==> src/rtl/unloader_pkg.sv <==
// rtl/unloader_pkg.sv - shared state type and constants for the result unloader
package unloader_pkg;

  typedef enum logic [2:0] {
    IDLE,
    READ,
    WAIT,
    SEND,
    DONE
  } state_t;

  localparam int BYTES_PER_WORD = 3;
  localparam int OUT_W          = 8;
  localparam int SREG_W         = BYTES_PER_WORD * OUT_W;

endpackage

==> src/rtl/result_unloader_if.sv <==
// rtl/result_unloader_if.sv - result RAM read port plus byte-serial output stream
interface result_unloader_if #(
  parameter int ADDR_W  = 4,
  parameter int P_WIDTH = 18
);
  import unloader_pkg::*;

  logic               ram_en;
  logic [ADDR_W-1:0]  ram_addr;
  logic [P_WIDTH-1:0] ram_rdata;
  logic [OUT_W-1:0]   P_out;
  logic               p_valid;
  logic               p_ready;

  // Unloader side: drives the RAM read port and the byte stream
  modport master (
    output ram_en,
    output ram_addr,
    input  ram_rdata,
    output P_out,
    output p_valid,
    input  p_ready
  );

  // Environment side: RAM answers reads, sink consumes bytes
  modport slave (
    input  ram_en,
    input  ram_addr,
    output ram_rdata,
    input  P_out,
    input  p_valid,
    output p_ready
  );

endinterface

==> src/rtl/result_unloader.sv <==
// rtl/result_unloader.sv - streams the finished result matrix out as MSB-first bytes
module result_unloader
  import unloader_pkg::*;
#(
  parameter int N_RESULTS = 16,
  parameter int ADDR_W    = 4,
  parameter int P_WIDTH   = 18
) (
  input  logic                 clk,
  input  logic                 rst,
  input  logic                 unload_start,
  result_unloader_if.master    bus,
  output logic                 busy,
  output logic                 unload_done
);

  localparam logic [ADDR_W-1:0] LAST_IDX  = ADDR_W'(N_RESULTS - 1);
  localparam logic [1:0]        LAST_BYTE = 2'(BYTES_PER_WORD - 1);

  state_t             state;
  logic [ADDR_W-1:0]  idx;
  logic [1:0]         byte_cnt;
  logic [SREG_W-1:0]  sreg;
  logic               xfer;

  assign xfer = (state == SEND) && bus.p_ready;

  // Unload sequencer: fetch one word, send its three bytes, advance or finish
  always_ff @(posedge clk or negedge rst) begin
    if (!rst) begin
      state    <= IDLE;
      idx      <= '0;
      byte_cnt <= '0;
      sreg     <= '0;
    end else begin
      unique case (state)
        IDLE: begin
          if (unload_start) begin
            idx      <= '0;
            byte_cnt <= '0;
            state    <= READ;
          end
        end
        READ: begin
          state <= WAIT;
        end
        WAIT: begin
          // RAM data for idx is valid now; zero-extend into the shift register
          sreg     <= SREG_W'(bus.ram_rdata);
          byte_cnt <= '0;
          state    <= SEND;
        end
        SEND: begin
          if (xfer) begin
            sreg <= sreg << OUT_W;
            if (byte_cnt == LAST_BYTE) begin
              byte_cnt <= '0;
              if (idx == LAST_IDX) begin
                state <= DONE;
              end else begin
                idx   <= idx + 1'b1;
                state <= READ;
              end
            end else begin
              byte_cnt <= byte_cnt + 1'b1;
            end
          end
        end
        DONE: begin
          state <= IDLE;
        end
        default: begin
          state <= IDLE;
        end
      endcase
    end
  end

  assign bus.ram_en   = (state == READ);
  assign bus.ram_addr = idx;
  assign bus.p_valid  = (state == SEND);
  assign bus.P_out    = sreg[SREG_W-1 -: OUT_W];
  assign busy         = (state != IDLE);
  assign unload_done  = (state == DONE);

endmodule

==> src/flat_wrapper.sv <==
// flat-port wrapper written by rule: the top's interface ports become plain ports
module result_unloader_flat import unloader_pkg::*;
#(
  parameter int N_RESULTS = 16,
  parameter int ADDR_W    = 4,
  parameter int P_WIDTH   = 18
)
  (clk, rst, unload_start, busy, unload_done, bus_ram_en, bus_ram_addr, bus_ram_rdata, bus_P_out, bus_p_valid, bus_p_ready);
  result_unloader_if #(.ADDR_W(ADDR_W), .P_WIDTH(P_WIDTH)) bus_i ();
  input  logic clk;
  input  logic rst;
  input  logic unload_start;
  output logic busy;
  output logic unload_done;
  output wire logic [$bits(bus_i.ram_en)-1:0] bus_ram_en;
  output wire logic [$bits(bus_i.ram_addr)-1:0] bus_ram_addr;
  input wire logic [$bits(bus_i.ram_rdata)-1:0] bus_ram_rdata;
  output wire logic [$bits(bus_i.P_out)-1:0] bus_P_out;
  output wire logic [$bits(bus_i.p_valid)-1:0] bus_p_valid;
  input wire logic [$bits(bus_i.p_ready)-1:0] bus_p_ready;
  assign bus_ram_en = bus_i.ram_en;
  assign bus_ram_addr = bus_i.ram_addr;
  assign bus_i.ram_rdata = bus_ram_rdata;
  assign bus_P_out = bus_i.P_out;
  assign bus_p_valid = bus_i.p_valid;
  assign bus_i.p_ready = bus_p_ready;
  result_unloader #(.N_RESULTS(N_RESULTS), .ADDR_W(ADDR_W), .P_WIDTH(P_WIDTH)) u_core (.clk(clk), .rst(rst), .unload_start(unload_start), .bus(bus_i), .busy(busy), .unload_done(unload_done));
endmodule
==> config.mk <==
export PLATFORM = asap7
export DESIGN_NAME = result_unloader_flat
export DESIGN_NICKNAME = d
export VERILOG_FILES = /design/src/rtl/unloader_pkg.sv /design/src/rtl/result_unloader_if.sv /design/src/rtl/result_unloader.sv /design/src/flat_wrapper.sv
export SDC_FILE = /design/constraint.sdc
export NUM_CORES = 1
export LEC_CHECK = 0
export BUFFER_PORTS_ARGS = -buffer_cell BUFx4_ASAP7_75t_R
export CAP_MARGIN = 20
export CORE_MARGIN = 0.75
export CORE_UTILIZATION = 50
export CORNER = BC
export CTS_BUF_LIST = BUFx16f_ASAP7_75t_R
export DETAILED_ROUTE_END_ITERATION = 7
export PLACE_DENSITY = 0.8
export SLEW_MARGIN = 10
export SYNTH_ARGS = -nofsm -noshare
export SYNTH_HDL_FRONTEND = slang
export SYNTH_SLANG_ARGS = --single-unit
==> constraint.sdc <==
# times in ps, capacitances in fF
create_clock -name clk -period 170 [get_ports clk]
set_input_delay 8.5 -clock clk [delete_from_list [all_inputs] [get_ports clk]]
set_output_delay 8.5 -clock clk [all_outputs]
set_load 0.5 [all_outputs]
After elaboration in Yosys (flattened, before gate mapping):

Cells that the tools add are included.

* add/subtract/negate cells: 2
* reductions and logical operators: 10
* eq/ne operators: 10
* muxes and demuxes: 16

Operators by type and width (count)
* 24-bit case mux with 2 select lines: 1
* 24-bit two-way mux: 1
* 4-bit two-way mux: 4
* 3-bit two-way mux: 4
* 3-bit case mux with 4 select lines: 1
* 4-bit case mux with 2 select lines: 1
* 3-bit by 2-bit == test with 1-bit output (second input constant): 2
* 2-bit two-way mux: 3
* 2-bit case mux with 3 select lines: 1
* 3-bit AND reduction: 2
* 3-bit nonzero test: 2
* 5-bit AND reduction: 1
* 4-bit by 1-bit adder with 4-bit output (second input constant): 1
* 4-bit == test (second input constant): 1
* 2-bit by 1-bit != test with 1-bit output (second input constant): 2
* 2-bit != test (second input constant): 2
* 2-bit nonzero test: 2
* 3-bit by 1-bit == test with 1-bit output (second input constant): 1
* 3-bit == test (second input constant): 1
* 3-bit zero test: 1
* 2-bit by 1-bit adder with 2-bit output (second input constant): 1
* 2-bit == test (second input constant): 1
* 2-bit AND reduction: 1
* 1-bit logical AND: 1

* register bits after elaboration: 33
* logic and storage cells: 42
* output and inout bits: 16

Longest topological paths before layout:

Gate-level depths: netlist of the first run.

* word-level depth: 5
* mapped depth: 7

Worst setup path after synthesis of the first run:

No wires, ideal clock.

* kind: reg2reg
* start: reg u_core.state[1]
* end: reg u_core.sreg[15]
* library setup time: 15.2 ps
* cell stages (with the launch flop): 8
* path slack: -4.0 ps
* arrival time: 158.8 ps
* clock period less this slack: 174.0 ps
* path through: DFFASRHQNx1 -> BUFx6f -> INVx4 -> OA211x2 -> BUFx6f -> BUFx12f -> OA211x2 -> AOI21x1

* cells in the longest elaborated chain, start to end: 4
* elaborated cells between the ends (all ways): 7
* those cells by class: eq/ne (3); mux (1); reduce/logical (3)

RTL lines
* from (decl): line result_unloader.sv:20 `state_t state;`
* from (signal assigned): line result_unloader.sv:31 `state <= IDLE;`
* from (signal assigned): line result_unloader.sv:41 `state <= READ;`
* from (signal assigned): line result_unloader.sv:45 `state <= WAIT;`
* 3-bit by 2-bit == test with 1-bit output: line result_unloader.sv:26, result_unloader.sv:36
* 1-bit logical AND: line result_unloader.sv:26 `assign xfer = (state == SEND) && bus.p_ready;`
* 2-bit by 1-bit != test with 1-bit output (no source line)
* 2-bit AND reduction (no source line)
* to (signal assigned): line result_unloader.sv:49 `sreg <= SREG_W'(bus.ram_rdata);`
* to (signal assigned): line result_unloader.sv:55 `sreg <= sreg << OUT_W;`
* to (decl): line result_unloader.sv:23 `logic [SREG_W-1:0] sreg;`

Parallel ways exist; a longest one is shown, timed or not.
A chain may end at the register's enable or synchronous reset.

Final worst setup path of the first run:

* start: reg u_core.state[0]
* end: reg u_core.idx[1], in the netlist u_core.bus.ram_addr[1]

* cells in the longest elaborated chain, start to end: 4
* elaborated cells between the ends (all ways): 10
* those cells by class: eq/ne (5); mux (1); reduce/logical (4)

RTL lines
* 3-bit by 2-bit == test with 1-bit output: line result_unloader.sv:26, result_unloader.sv:36
* 1-bit logical AND: line result_unloader.sv:26
* 2-bit by 1-bit != test with 1-bit output (no source line)
* 5-bit AND reduction (no source line)
* to (signal assigned): line result_unloader.sv:61 `idx <= idx + 1'b1;`
* to (decl): line result_unloader.sv:21 `logic [ADDR_W-1:0] idx;`

Parallel ways exist; a longest one is shown, timed or not.

==> metrics.yaml, run 1 <==
outcome: "finished with violations"
violations: "setup timing"
tritoncts: "done"
yosys.cell_count.top_type: "DFFASRHQNx1_ASAP7_75t_R"
count_of_tritonroute_iterations_in_the_first_routing_pass: 4
worst-setup-path-type: "reg2reg"
total_via_count_after_detailed_routing: 1888
finalSetupTns_ps: -163.9
reg2reg_path_depth: 6
fraction_of_registers_with_async_set_reset: 1.000
floorplan.initialDensity: 0.5082
drt-total-wl_um: 466
dpl.hpwl_um: 315
synth.largest_area_cell: "DFFASRHQNx1_ASAP7_75t_R"
drc: 0
critical_path_arrival_ps: 201
hold_viol: 0
design_power_total_mw: 1.460
critical_path.reg2reg.startpoint: "u_core.state[0]$_DFFE_PN0P_"
netlist.area_leader.share: 0.4957
power.density_cell_area_nw_per_um2: 39810
crit_required_ps: 186
wire_per_inst_um: 1.438
maxClockFrequency_mhz: 5419
worst_setup_end_kind: "flip-flop"
io_buffer_count: 37
grt_first_pass_wirelength_um: 750
grt_start_max_net_pins: 34
die_h_um: 8.604
worst-path-max-fanout: 5
final-setup-viol-count: 20
grt_pass1_vias: 1661
netlist-cell-type-count: 32
die_x_um: 8.604
layout_min_cycle_time_ps: 184.6
clock-skew-final_ps: 2.294
worst_slew_pin_slew_ps: 69.17
ys.flop_type: "DFFASRHQNx1_ASAP7_75t_R"
critical_path_buf_inv_count: 1
grt_util_m3: 0.1482
synth.cells.most_frequent: "DFFASRHQNx1_ASAP7_75t_R (33), INVx1_ASAP7_75t_R (25), NAND2x1_ASAP7_75t_R (12), OA211x2_ASAP7_75t_R (12)"
cts-root-buf: "BUFx16f_ASAP7_75t_R"
fillCellCount: 243
dp_cells: 296
layout-drive-gt1-share: 0.4412
worstSkewPairLatency_ps: 31
clkTransAtPathRegs_ps: 8
drt-initial-drc-count: 62
hold_depth: 3
max-slew-margin-rel: 0.7839
final-max-slew-violation-count: 0
non_filler_instance_count_after_layout: 324
synth_seq_area_share: 0.4957
grt_setup_unrepaired: "yes"
synth_seq_cells: 33
grt_use_m2: 0.1726
max_cap_violations: 0
ys.warnings.count: 1
critical-path-top-delay-family: "simple AND/OR/NAND/NOR gates"
hold_slack_ps: 9.861
fp.dieArea_sq_um: 74.03
final.period_utilization: 1.086
global_route.usage.total: 0.07807
worstHoldPathType: "in2reg"
ios: 38
min_from: "bus_ram_rdata[3]"
postLayoutCoreUtil: 0.7387
timing.critical_path.cells: "BUFx6f, NAND3x2, OR2x2, AND4x2, AND4x1, AO21x2"
worstSetupPathDepth: 6
seqCellArea_sq_um: 12.51
gpl.final_weighted_congestion: 0.5295
fp-row-count: 26
multi_input_comb_area_sq_um: 9.856
floorplan.core_area_sq_um: 49.66
remaining_global_route_overflow: 0
crit_path_start: "u_core.state[0]$_DFFE_PN0P_"
clock_path_buffers: 2
ant_nets: 0
synth_to_final_area_change_pct: 45.35
final_net_count: 294
post_synth_inst_count: 167
power.leakage_nw: 20.69
largest_incremental_delay_on_the_critical_path_ps: 57
ir_worst_vdd_mv: 10.06
synth_area_per_cell_sq_um: 0.1511
cts.htree.levels: 2
number_of_clock_buffers_inserted_by_tritoncts: 5
final_critical_path_setup_slack_ps: -14.55
cp_slowest_cell: "DFFASRHQNx1_ASAP7_75t_R"
global_route.usage.m4: 0.02252
post_synth_main_area_contributors: "DFFASRHQNx1_ASAP7_75t_R (50%), OA211x2_ASAP7_75t_R (5.5%), AOI21x1_ASAP7_75t_R (5.1%), AO32x1_ASAP7_75t_R (4.6%), INVx1_ASAP7_75t_R (4.3%)"
grt_most_used_layer: "M2"
syn-cell-area_sq_um: 25.24
antennaDiodeCount: 0
crit_path_start_kind: "flip-flop"
numClockSinks: 33
detail_route.vias_per_cell: 5.827
[worst register-to-register path, delay by kind of cell, from the launching register on]
family / cells / stage delay [ps]
AND/OR/NAND/NOR: 4 / 79
AO/OA/AOI/OAI: 1 / 12
flip-flops: 1 / 57
buffers and inverters: 1 / 22
[flip-flops by register name, indices dropped and copies added (netlist names)]
name                 flops
u_core.byte_cnt          2
u_core.state             3
u_core.sreg             24
u_core.bus.ram_addr      4
[layer usage]
| metal | wire length, um | part of all wire | up-vias |
|---|---|---|---|
| M7 | 0 | 0 | - |
| M6 | 0 | 0 | 0 |
| M5 | 22 | 0.047 | 0 |
| M4 | 42 | 0.090 | 29 |
| M3 | 235 | 0.50 | 120 |
| M2 | 165 | 0.35 | 1000 |
| M1 | - | - | 739 |
[per-stage QoR]
stage / instance area [sq um] / worst slack [ps]
3_3_place_gp: 32.78 / -10.18
2_1_floorplan: 26.68 / -3.353
3_5_place_dp: 32.78 / -13.00
4_1_cts: 35.60 / -14.30
5_1_grt: 36.68 / -17.27
6_report: 36.68 / -14.55
[final cells by class]
type,instances,share of cell area
Tap cell,52,0.04134
Inverter,27,0.03577
Clock inverter,2,0.003577
Timing Repair Buffer,83,0.2265
Clock buffer,5,0.04372
Multi-Input combinational cell,89,0.2687
Tie cell,33,0.03935
Sequential cell,33,0.3410
[what timing repair did]
action | CTS | global route
hold buffers | 10 | 1
pin swaps | 13 | 9
resized for setup | 5 | 6
gates cloned | 0 | 2
hold endpoints to repair | 41 | 2
setup endpoints to repair | 21 | 32
setup buffers | 1 | 7
[logic make-up (layout without fill, tap and decap cells)]
logic type	after synthesis	in the layout	share of synthesized area
buffers and inverters	44	117	0.1167
AND/OR/NAND/NOR	39	39	0.1571
AO/OA/AOI/OAI	50	50	0.2288
other	1	33	0.001733
flip-flops	33	33	0.4957
[power by group]
part	internal [mW]	switching (mW)
sequential	0.383	0.0729
clock	0.272	0.126
combinational	0.347	0.259
total	1.00	0.458
[final timing paths]
path	end	slack, ps
worst min-delay path	u_core.sreg[3]$_DFFE_PN0P_	10
min in group asynchronous	u_core.bus.ram_addr[1]$_DFFE_PN0P_	10
max in group asynchronous	u_core.byte_cnt[1]$_DFFE_PN0P_	120
worst min register to register	u_core.sreg[19]$_DFFE_PN0P_	39
worst max-delay path	u_core.bus.ram_addr[1]$_DFFE_PN0P_	-15
worst max register to register	u_core.bus.ram_addr[1]$_DFFE_PN0P_	-15
[layout by cell type (no fill, tap or decap)]
cell,instances
BUFx6f_ASAP7_75t_R,8
NOR2x2_ASAP7_75t_R,2
OR4x1_ASAP7_75t_R,1
INVx3_ASAP7_75t_R,3
AND2x2_ASAP7_75t_R,1
BUFx3_ASAP7_75t_R,24
AO32x1_ASAP7_75t_R,10
BUFx2_ASAP7_75t_R,12
OR3x1_ASAP7_75t_R,5
NAND3x2_ASAP7_75t_R,1
INVx1_ASAP7_75t_R,23
OAI22x1_ASAP7_75t_R,6
DFFASRHQNx1_ASAP7_75t_R,33
NOR2x1_ASAP7_75t_R,4
AND4x2_ASAP7_75t_R,1
NAND2x2_ASAP7_75t_R,2
NAND2x1_ASAP7_75t_R,11
TIEHIx1_ASAP7_75t_R,33
AND4x1_ASAP7_75t_R,1
OAI21x1_ASAP7_75t_R,1
AO21x1_ASAP7_75t_R,6
INVx5_ASAP7_75t_R,1
OR2x2_ASAP7_75t_R,3
AND3x1_ASAP7_75t_R,4
AO21x2_ASAP7_75t_R,3
BUFx4f_ASAP7_75t_R,2
NAND3x1_ASAP7_75t_R,2
INVx2_ASAP7_75t_R,2
BUFx12f_ASAP7_75t_R,1
AND5x1_ASAP7_75t_R,1
BUFx16f_ASAP7_75t_R,5
BUFx4_ASAP7_75t_R,36
OA211x2_ASAP7_75t_R,12
OA21x2_ASAP7_75t_R,1
AOI21x1_ASAP7_75t_R,11
Power figures use the tool's default switching activity.
==> run 2: changes to the inputs <==
- RECOVER_POWER: default -> 25
==> metrics.yaml, run 2 (same netlist as run 1, synthesis figures left out) <==
outcome: "finished with violations"  # unchanged
violations: "setup timing"  # unchanged
ios: 38  # unchanged
grt_first_pass_wirelength_um: 750  # unchanged
power.share.clock: 0.272  # about the same
layout_min_cycle_time_ps: 184.6  # unchanged
pwr-share-seq: 0.312  # about the same
grt_pass1_vias: 1661  # unchanged
power.density_cell_area_nw_per_um2: 39830  # was 39810 nW/um^2
internal_power_mw: 1.002  # about the same
largest_register: "u_core.sreg"  # unchanged
drc: 0  # unchanged
cp_slowest_cell: "DFFASRHQNx1_ASAP7_75t_R"  # unchanged
crit_path_start_kind: "flip-flop"  # unchanged
drt-initial-drc-count: 62  # unchanged
max-slew-margin-rel: 0.6459  # was 0.7839
detail_route.vias_per_cell: 5.827  # unchanged
maxClockFrequency_mhz: 5419  # unchanged
numClockSinks: 33  # unchanged
critical-path-top-delay-family: "simple AND/OR/NAND/NOR gates"  # unchanged
crit_required_ps: 186  # about the same
ant_nets: 0  # unchanged
hold_depth: 3  # unchanged
mostFrequentLayoutCell: "BUFx4_ASAP7_75t_R"  # unchanged
critical_path_buf_inv_count: 1  # unchanged
worst-setup-path-type: "reg2reg"  # unchanged
count_of_tritonroute_iterations_in_the_first_routing_pass: 4  # unchanged
fp.dieArea_sq_um: 74.03  # unchanged
fp-row-count: 26  # unchanged
final-max-slew-violation-count: 0  # unchanged
cts.htree.levels: 2  # unchanged
dp_cells: 296  # unchanged
grt_setup_unrepaired: "yes"  # unchanged
postLayoutCoreUtil: 0.7381  # was 0.7387
die_h_um: 8.604  # unchanged
non_filler_instance_count_after_layout: 324  # unchanged
wire_per_inst_um: 1.438  # unchanged
tritoncts: "done"  # unchanged
max_cap_violations: 0  # unchanged
floorplan.core_area_sq_um: 49.66  # unchanged
power.leakage_nw: 20.66  # was 20.69 nW
die_x_um: 8.604  # unchanged
antennaDiodeCount: 0  # unchanged
clkTransAtPathRegs_ps: 8  # about the same
grt_start_max_net_pins: 34  # unchanged
timing.critical_path.cells: "BUFx6f, NAND3x2, OR2x2, AND4x2, AND4x1, AO21x2"  # unchanged
critical_path_arrival_ps: 201  # about the same
worstSkewPairLatency_ps: 31  # about the same
clock_path_buffers: 2  # unchanged
min_from: "bus_ram_rdata[3]"  # unchanged
hold_path_end: "u_core.sreg[3]$_DFFE_PN0P_"  # unchanged
critical_path.reg2reg.startpoint: "u_core.state[0]$_DFFE_PN0P_"  # unchanged
power.share.switching: 0.3139  # was 0.3138
ir_worst_vdd_mv: 10.06  # about the same
clock-skew-final_ps: 2.294  # unchanged
hold_viol: 0  # unchanged
io_buffer_count: 37  # unchanged
largest_register_ff_count: 24  # unchanged
final_critical_path_setup_slack_ps: -14.55  # unchanged
dpl.hpwl_um: 315  # unchanged
final-setup-viol-count: 20  # unchanged
drt-total-wl_um: 466  # unchanged
cts-root-buf: "BUFx16f_ASAP7_75t_R"  # unchanged
power.switching_uw: 458.3  # about the same
floorplan.initialDensity: 0.5082  # unchanged
worstHoldPathType: "in2reg"  # unchanged
number_of_clock_buffers_inserted_by_tritoncts: 5  # unchanged
worst_slew_pin_slew_ps: 113.3  # was 69.17 ps
design_power_total_mw: 1.460  # about the same
total_via_count_after_detailed_routing: 1888  # unchanged
gpl.final_weighted_congestion: 0.5295  # unchanged
power.share.combinational: 0.415  # about the same
synth_to_final_area_change_pct: 45.23  # was 45.35%
reg2reg_to: "u_core.bus.ram_addr[1]$_DFFE_PN0P_"  # unchanged
ff2ff_setup_slack_ps: -15  # about the same
remaining_global_route_overflow: 0  # unchanged
final.period_utilization: 1.086  # unchanged
worst_setup_end_kind: "flip-flop"  # unchanged
final_cell_mix: "BUFx4_ASAP7_75t_R (35), DFFASRHQNx1_ASAP7_75t_R (33), TIEHIx1_ASAP7_75t_R (33), BUFx3_ASAP7_75t_R (24), INVx1_ASAP7_75t_R (23)"  # was BUFx4_ASAP7_75t_R (36), DFFASRHQNx1_ASAP7_75t_R (33), TIEHIx1_ASAP7_75t_R (33), BUFx3_ASAP7_75t_R (24), INVx1_ASAP7_75t_R (23)
global_route.usage.total: 0.07807  # unchanged
reg2reg_path_depth: 6  # unchanged
final_net_count: 294  # unchanged
layout-drive-gt1-share: 0.4412  # unchanged
worst-path-max-fanout: 5  # unchanged
largest_incremental_delay_on_the_critical_path_ps: 57  # about the same
run 2: changes by cell type in the layout (fill, tap and decap cells not counted):
| cell | delta |
|---|---|
| BUFx2_ASAP7_75t_R | +1 |
| BUFx4_ASAP7_75t_R | -1 |
run 2: final cells by class:
cell class                 count  area, sq um
clock buffer                   5        1.604
clock inverter                 2       0.1312
fill                         244        13.01
inverter                      27        1.312
multi-input combinational     89        9.856
sequential                    33        12.51
tap                           52        1.516
tie                           33        1.443
timing repair buffer          83        8.281
run 2: stage by stage:
stage               TNS, ps  hold slack [ps]  area [sq um]  setup WS, ps
finish               -163.9            9.861         36.65        -14.55
global route         -261.5            9.684         36.65        -17.27
CTS                  -120.9           0.4233         35.60        -14.30
detailed placement   -115.3            20.44         32.78        -13.00
global placement     -82.35            20.60         32.78        -10.18
floorplan            -14.07           -8.404         26.68        -3.353
run 2: worst max path at each step:
stage / startpoint / end / slack, ps / depth (start not counted)
final: u_core.state[0]$_DFFE_PN0P_ / u_core.bus.ram_addr[1]$_DFFE_PN0P_ / -15 / 6
after CTS: u_core.state[0]$_DFFE_PN0P_ / u_core.bus.ram_addr[1]$_DFFE_PN0P_ / -14 / 6
after global routing: u_core.state[0]$_DFFE_PN0P_ / u_core.bus.ram_addr[1]$_DFFE_PN0P_ / -17 / 6
after detailed placement: u_core.state[0]$_DFFE_PN0P_ / u_core.bus.ram_addr[1]$_DFFE_PN0P_ / -13 / 6
after global placement: u_core.state[0]$_DFFE_PN0P_ / u_core.bus.ram_addr[1]$_DFFE_PN0P_ / -10 / 6
after floorplan: u_core.state[1]$_DFFE_PN0P_ / u_core.sreg[15]$_DFFE_PN0P_ / -3 / 7
run 2: power by group through the flow:
stage	combinational [mW]	sequential [mW]	clock, mW
after floorplan	0.377	0.466	0
after global placement	0.557	0.460	0
after detailed placement	0.560	0.461	0
after CTS	0.578	0.457	0.400
after global routing	0.632	0.462	0.408
final	0.606	0.456	0.398
run 2: timing repair:
item | 4_1_cts | 5_1_grt
hold buffers | 10 | 1
pin swaps | 13 | 9
setup endpoints to repair | 21 | 32
setup buffers | 1 | 7
hold endpoints to repair | 41 | 2
gates resized for setup | 5 | 6
cloned | 0 | 2
run 2: worst min-delay path, stage by stage:
cell and delay [ps]:
BUFx2_ASAP7_75t_R 10, BUFx4_ASAP7_75t_R 17, AO32x1_ASAP7_75t_R 16
run 2: per-layer routing:
| metal | global-route usage | wire, um | share of wire |
|---|---|---|---|
| M5 | 0.03926 | 22 | 0.047 |
| M2 | 0.1726 | 165 | 0.35 |
| M6 | 0 | 0 | 0 |
| M7 | 0 | 0 | 0 |
| M4 | 0.02252 | 42 | 0.090 |
| M3 | 0.1482 | 235 | 0.50 |
==> run 3: changes to the inputs <==
- CAP_MARGIN: 20 -> default
- SETUP_SLACK_MARGIN: default -> 40.0
==> metrics.yaml, run 3 (same netlist as run 1, synthesis figures left out) <==
outcome: "finished with violations"  # unchanged
violations: "setup timing"  # unchanged
clock_path_buffers: 2  # unchanged
tritoncts: "done"  # unchanged
critical_path_arrival_ps: 200  # was 201 ps
wire_per_inst_um: 1.629  # was 1.438 um
ant_nets: 0  # unchanged
synth_to_final_area_change_pct: 52.22  # was 45.23%
layout-drive-gt1-share: 0.4894  # was 0.4412
ios: 38  # unchanged
final-max-slew-violation-count: 0  # unchanged
worst_slew_pin_slew_ps: 92.08  # was 113.3 ps
numClockSinks: 33  # unchanged
fp.dieArea_sq_um: 74.03  # unchanged
floorplan.initialDensity: 0.5082  # unchanged
routed_m2_length_um: 186  # was 165 um
grt_start_max_net_pins: 29  # was 34
io_buffer_count: 37  # unchanged
cts-root-buf: "BUFx16f_ASAP7_75t_R"  # unchanged
cts.htree.levels: 2  # unchanged
clkTransAtPathRegs_ps: 9  # was 8 ps
worst_setup_end_kind: "flip-flop"  # unchanged
drt-initial-drc-count: 35  # was 62
power.density_cell_area_nw_per_um2: 40370  # was 39830 nW/um^2
finalSetupTns_ps: -182.7  # was -163.9 ps
final.period_utilization: 1.078  # was 1.086
worst-setup-path-type: "reg2reg"  # unchanged
gpl.final_weighted_congestion: 0.5081  # was 0.5295
worstHoldPathType: "in2reg"  # unchanged
remaining_global_route_overflow: 0  # unchanged
m4WireLength_um: 47  # was 42 um
max_cap_violations: 0  # unchanged
worstSkewPairLatency_ps: 32  # was 31 ps
drc: 0  # unchanged
grt_first_pass_wirelength_um: 884  # was 750 um
clock-skew-final_ps: 3.007  # was 2.294 ps
fp-row-count: 26  # unchanged
final_net_count: 303  # was 294
detail_route.vias_per_cell: 5.982  # was 5.827
grt_setup_unrepaired: "yes"  # unchanged
finish.instance_area_sq_um: 38.42  # was 36.65 sq um
floorplan.core_area_sq_um: 49.66  # unchanged
power.leakage_nw: 23.27  # was 20.66 nW
worst-path-max-fanout: 4  # was 5
grt_pass1_vias: 1931  # was 1661
final-setup-viol-count: 25  # was 20
ir_worst_vdd_mv: 9.407  # was 10.06 mV
final_critical_path_setup_slack_ps: -13.20  # was -14.55 ps
maxClockFrequency_mhz: 5458  # was 5419 MHz
max-slew-margin-rel: 0.7123  # was 0.6459
count_of_tritonroute_iterations_in_the_first_routing_pass: 3  # was 4
die_x_um: 8.604  # unchanged
detailroute.wirelength.m3_um: 290  # was 235 um
dpl.hpwl_um: 343.5  # was 315 um
fillCellCount: 206  # was 244
number_of_clock_buffers_inserted_by_tritoncts: 5  # unchanged
die_h_um: 8.604  # unchanged
placedInstanceArea_sq_um: 32.91  # was 32.78 sq um
antennaDiodeCount: 0  # unchanged
final_cell_mix: "DFFASRHQNx1_ASAP7_75t_R (33), TIEHIx1_ASAP7_75t_R (33), BUFx4_ASAP7_75t_R (32), BUFx3_ASAP7_75t_R (23), BUFx6f_ASAP7_75t_R (22)"  # was BUFx4_ASAP7_75t_R (35), DFFASRHQNx1_ASAP7_75t_R (33), TIEHIx1_ASAP7_75t_R (33), BUFx3_ASAP7_75t_R (24), INVx1_ASAP7_75t_R (23)
hold_slack_ps: 9.664  # was 9.861 ps
layout_min_cycle_time_ps: 183.2  # was 184.6 ps
largest_register_ff_count: 24  # unchanged
hold_viol: 0  # unchanged
crit_path_start_kind: "flip-flop"  # unchanged
crit_required_ps: 186  # about the same
global_route.usage.total: 0.09332  # was 0.07807
total_via_count_after_detailed_routing: 1998  # was 1888
drt-total-wl_um: 544  # was 466 um
largest_register: "u_core.sreg"  # unchanged
==> run 3: cell types whose count changed in the layout (fill, tap and decap cells not counted), moves of 2 or more <==
cell	delta
BUFx4_ASAP7_75t_R	-3
BUFx6f_ASAP7_75t_R	+14
INVx1_ASAP7_75t_R	-5
INVx2_ASAP7_75t_R	+5
NAND2x1_ASAP7_75t_R	-2
NAND2x2_ASAP7_75t_R	+2
==> run 3: through the flow <==
step	setup WS, ps	std cells	utilization	total power, mW
floorplan	-3.353	199	-	0.8451
global placement	-4.439	298	0.6627	1.019
detailed placement	-7.786	298	0.6627	1.028
CTS	-7.850	330	0.7587	1.514
global route	-16.80	334	0.7736	1.594
finish	-13.20	334	0.7736	1.551
==> run 3: worst max-delay path: stages (launching register included) <==
cell                     delay [ps]
DFFASRHQNx1_ASAP7_75t_R          46
BUFx3_ASAP7_75t_R                19
NOR2x2_ASAP7_75t_R               12
NAND2x2_ASAP7_75t_R              10
BUFx6f_ASAP7_75t_R               15
BUFx6f_ASAP7_75t_R               12
OR3x1_ASAP7_75t_R                25
AOI21x1_ASAP7_75t_R              12
AO21x1_ASAP7_75t_R               14
==> run 3: final cells by class <==
cell class,instances,area (sq um),area share
tie,33,1.443,0.03757
clock buffer,5,1.604,0.04175
sequential,33,12.51,0.3256
inverter,27,1.429,0.03719
multi-input combinational,89,9.987,0.2600
clock inverter,3,0.2187,0.005693
timing repair buffer,92,9.710,0.2528
tap,52,1.516,0.03947
==> run 3: power breakdown <==
group	total, mW	switching (mW)	leakage, nW	internal, mW
Clock	0.413	0.138	1.78	0.275
Sequential	0.458	0.0755	3.67	0.383
Combinational	0.679	0.288	17.8	0.392
==> run 3: worst paths after layout <==
path / start / end / slack [ps] / depth (start not counted)
max: u_core.state[1]$_DFFE_PN0P_ / u_core.bus.ram_addr[3]$_DFFE_PN0P_ / -13 / 8
min: bus_ram_rdata[3] / u_core.sreg[3]$_DFFE_PN0P_ / 10 / 3
max reg2reg: u_core.state[1]$_DFFE_PN0P_ / u_core.bus.ram_addr[3]$_DFFE_PN0P_ / -13 / 8
min reg2reg: u_core.sreg[18]$_DFFE_PN0P_ / u_core.sreg[18]$_DFFE_PN0P_ / 39 / 1
max in group asynchronous: rst / u_core.bus.ram_addr[0]$_DFFE_PN0P_ / 102 / 4
min in group asynchronous: rst / u_core.bus.ram_addr[1]$_DFFE_PN0P_ / 13 / 3
==> run 3: what timing repair did <==
item	in CTS	in global routing
gates resized for setup	30	12
cloned	3	2
pin swaps	15	18
hold buffers	11	0
endpoints found under the hold margin	41	0
setup buffers	10	2
endpoints found under the setup margin	40	39
==> run 3: layer usage <==
metal / part of all wire / track usage / vias up
M1: - / - / 758
M2: 0.34 / 0.1979 / 1087
M3: 0.53 / 0.1943 / 124
M4: 0.086 / 0.02361 / 29
M5: 0.037 / 0.03695 / 0
M6: 0 / 0 / 0
M7: 0 / 0 / -
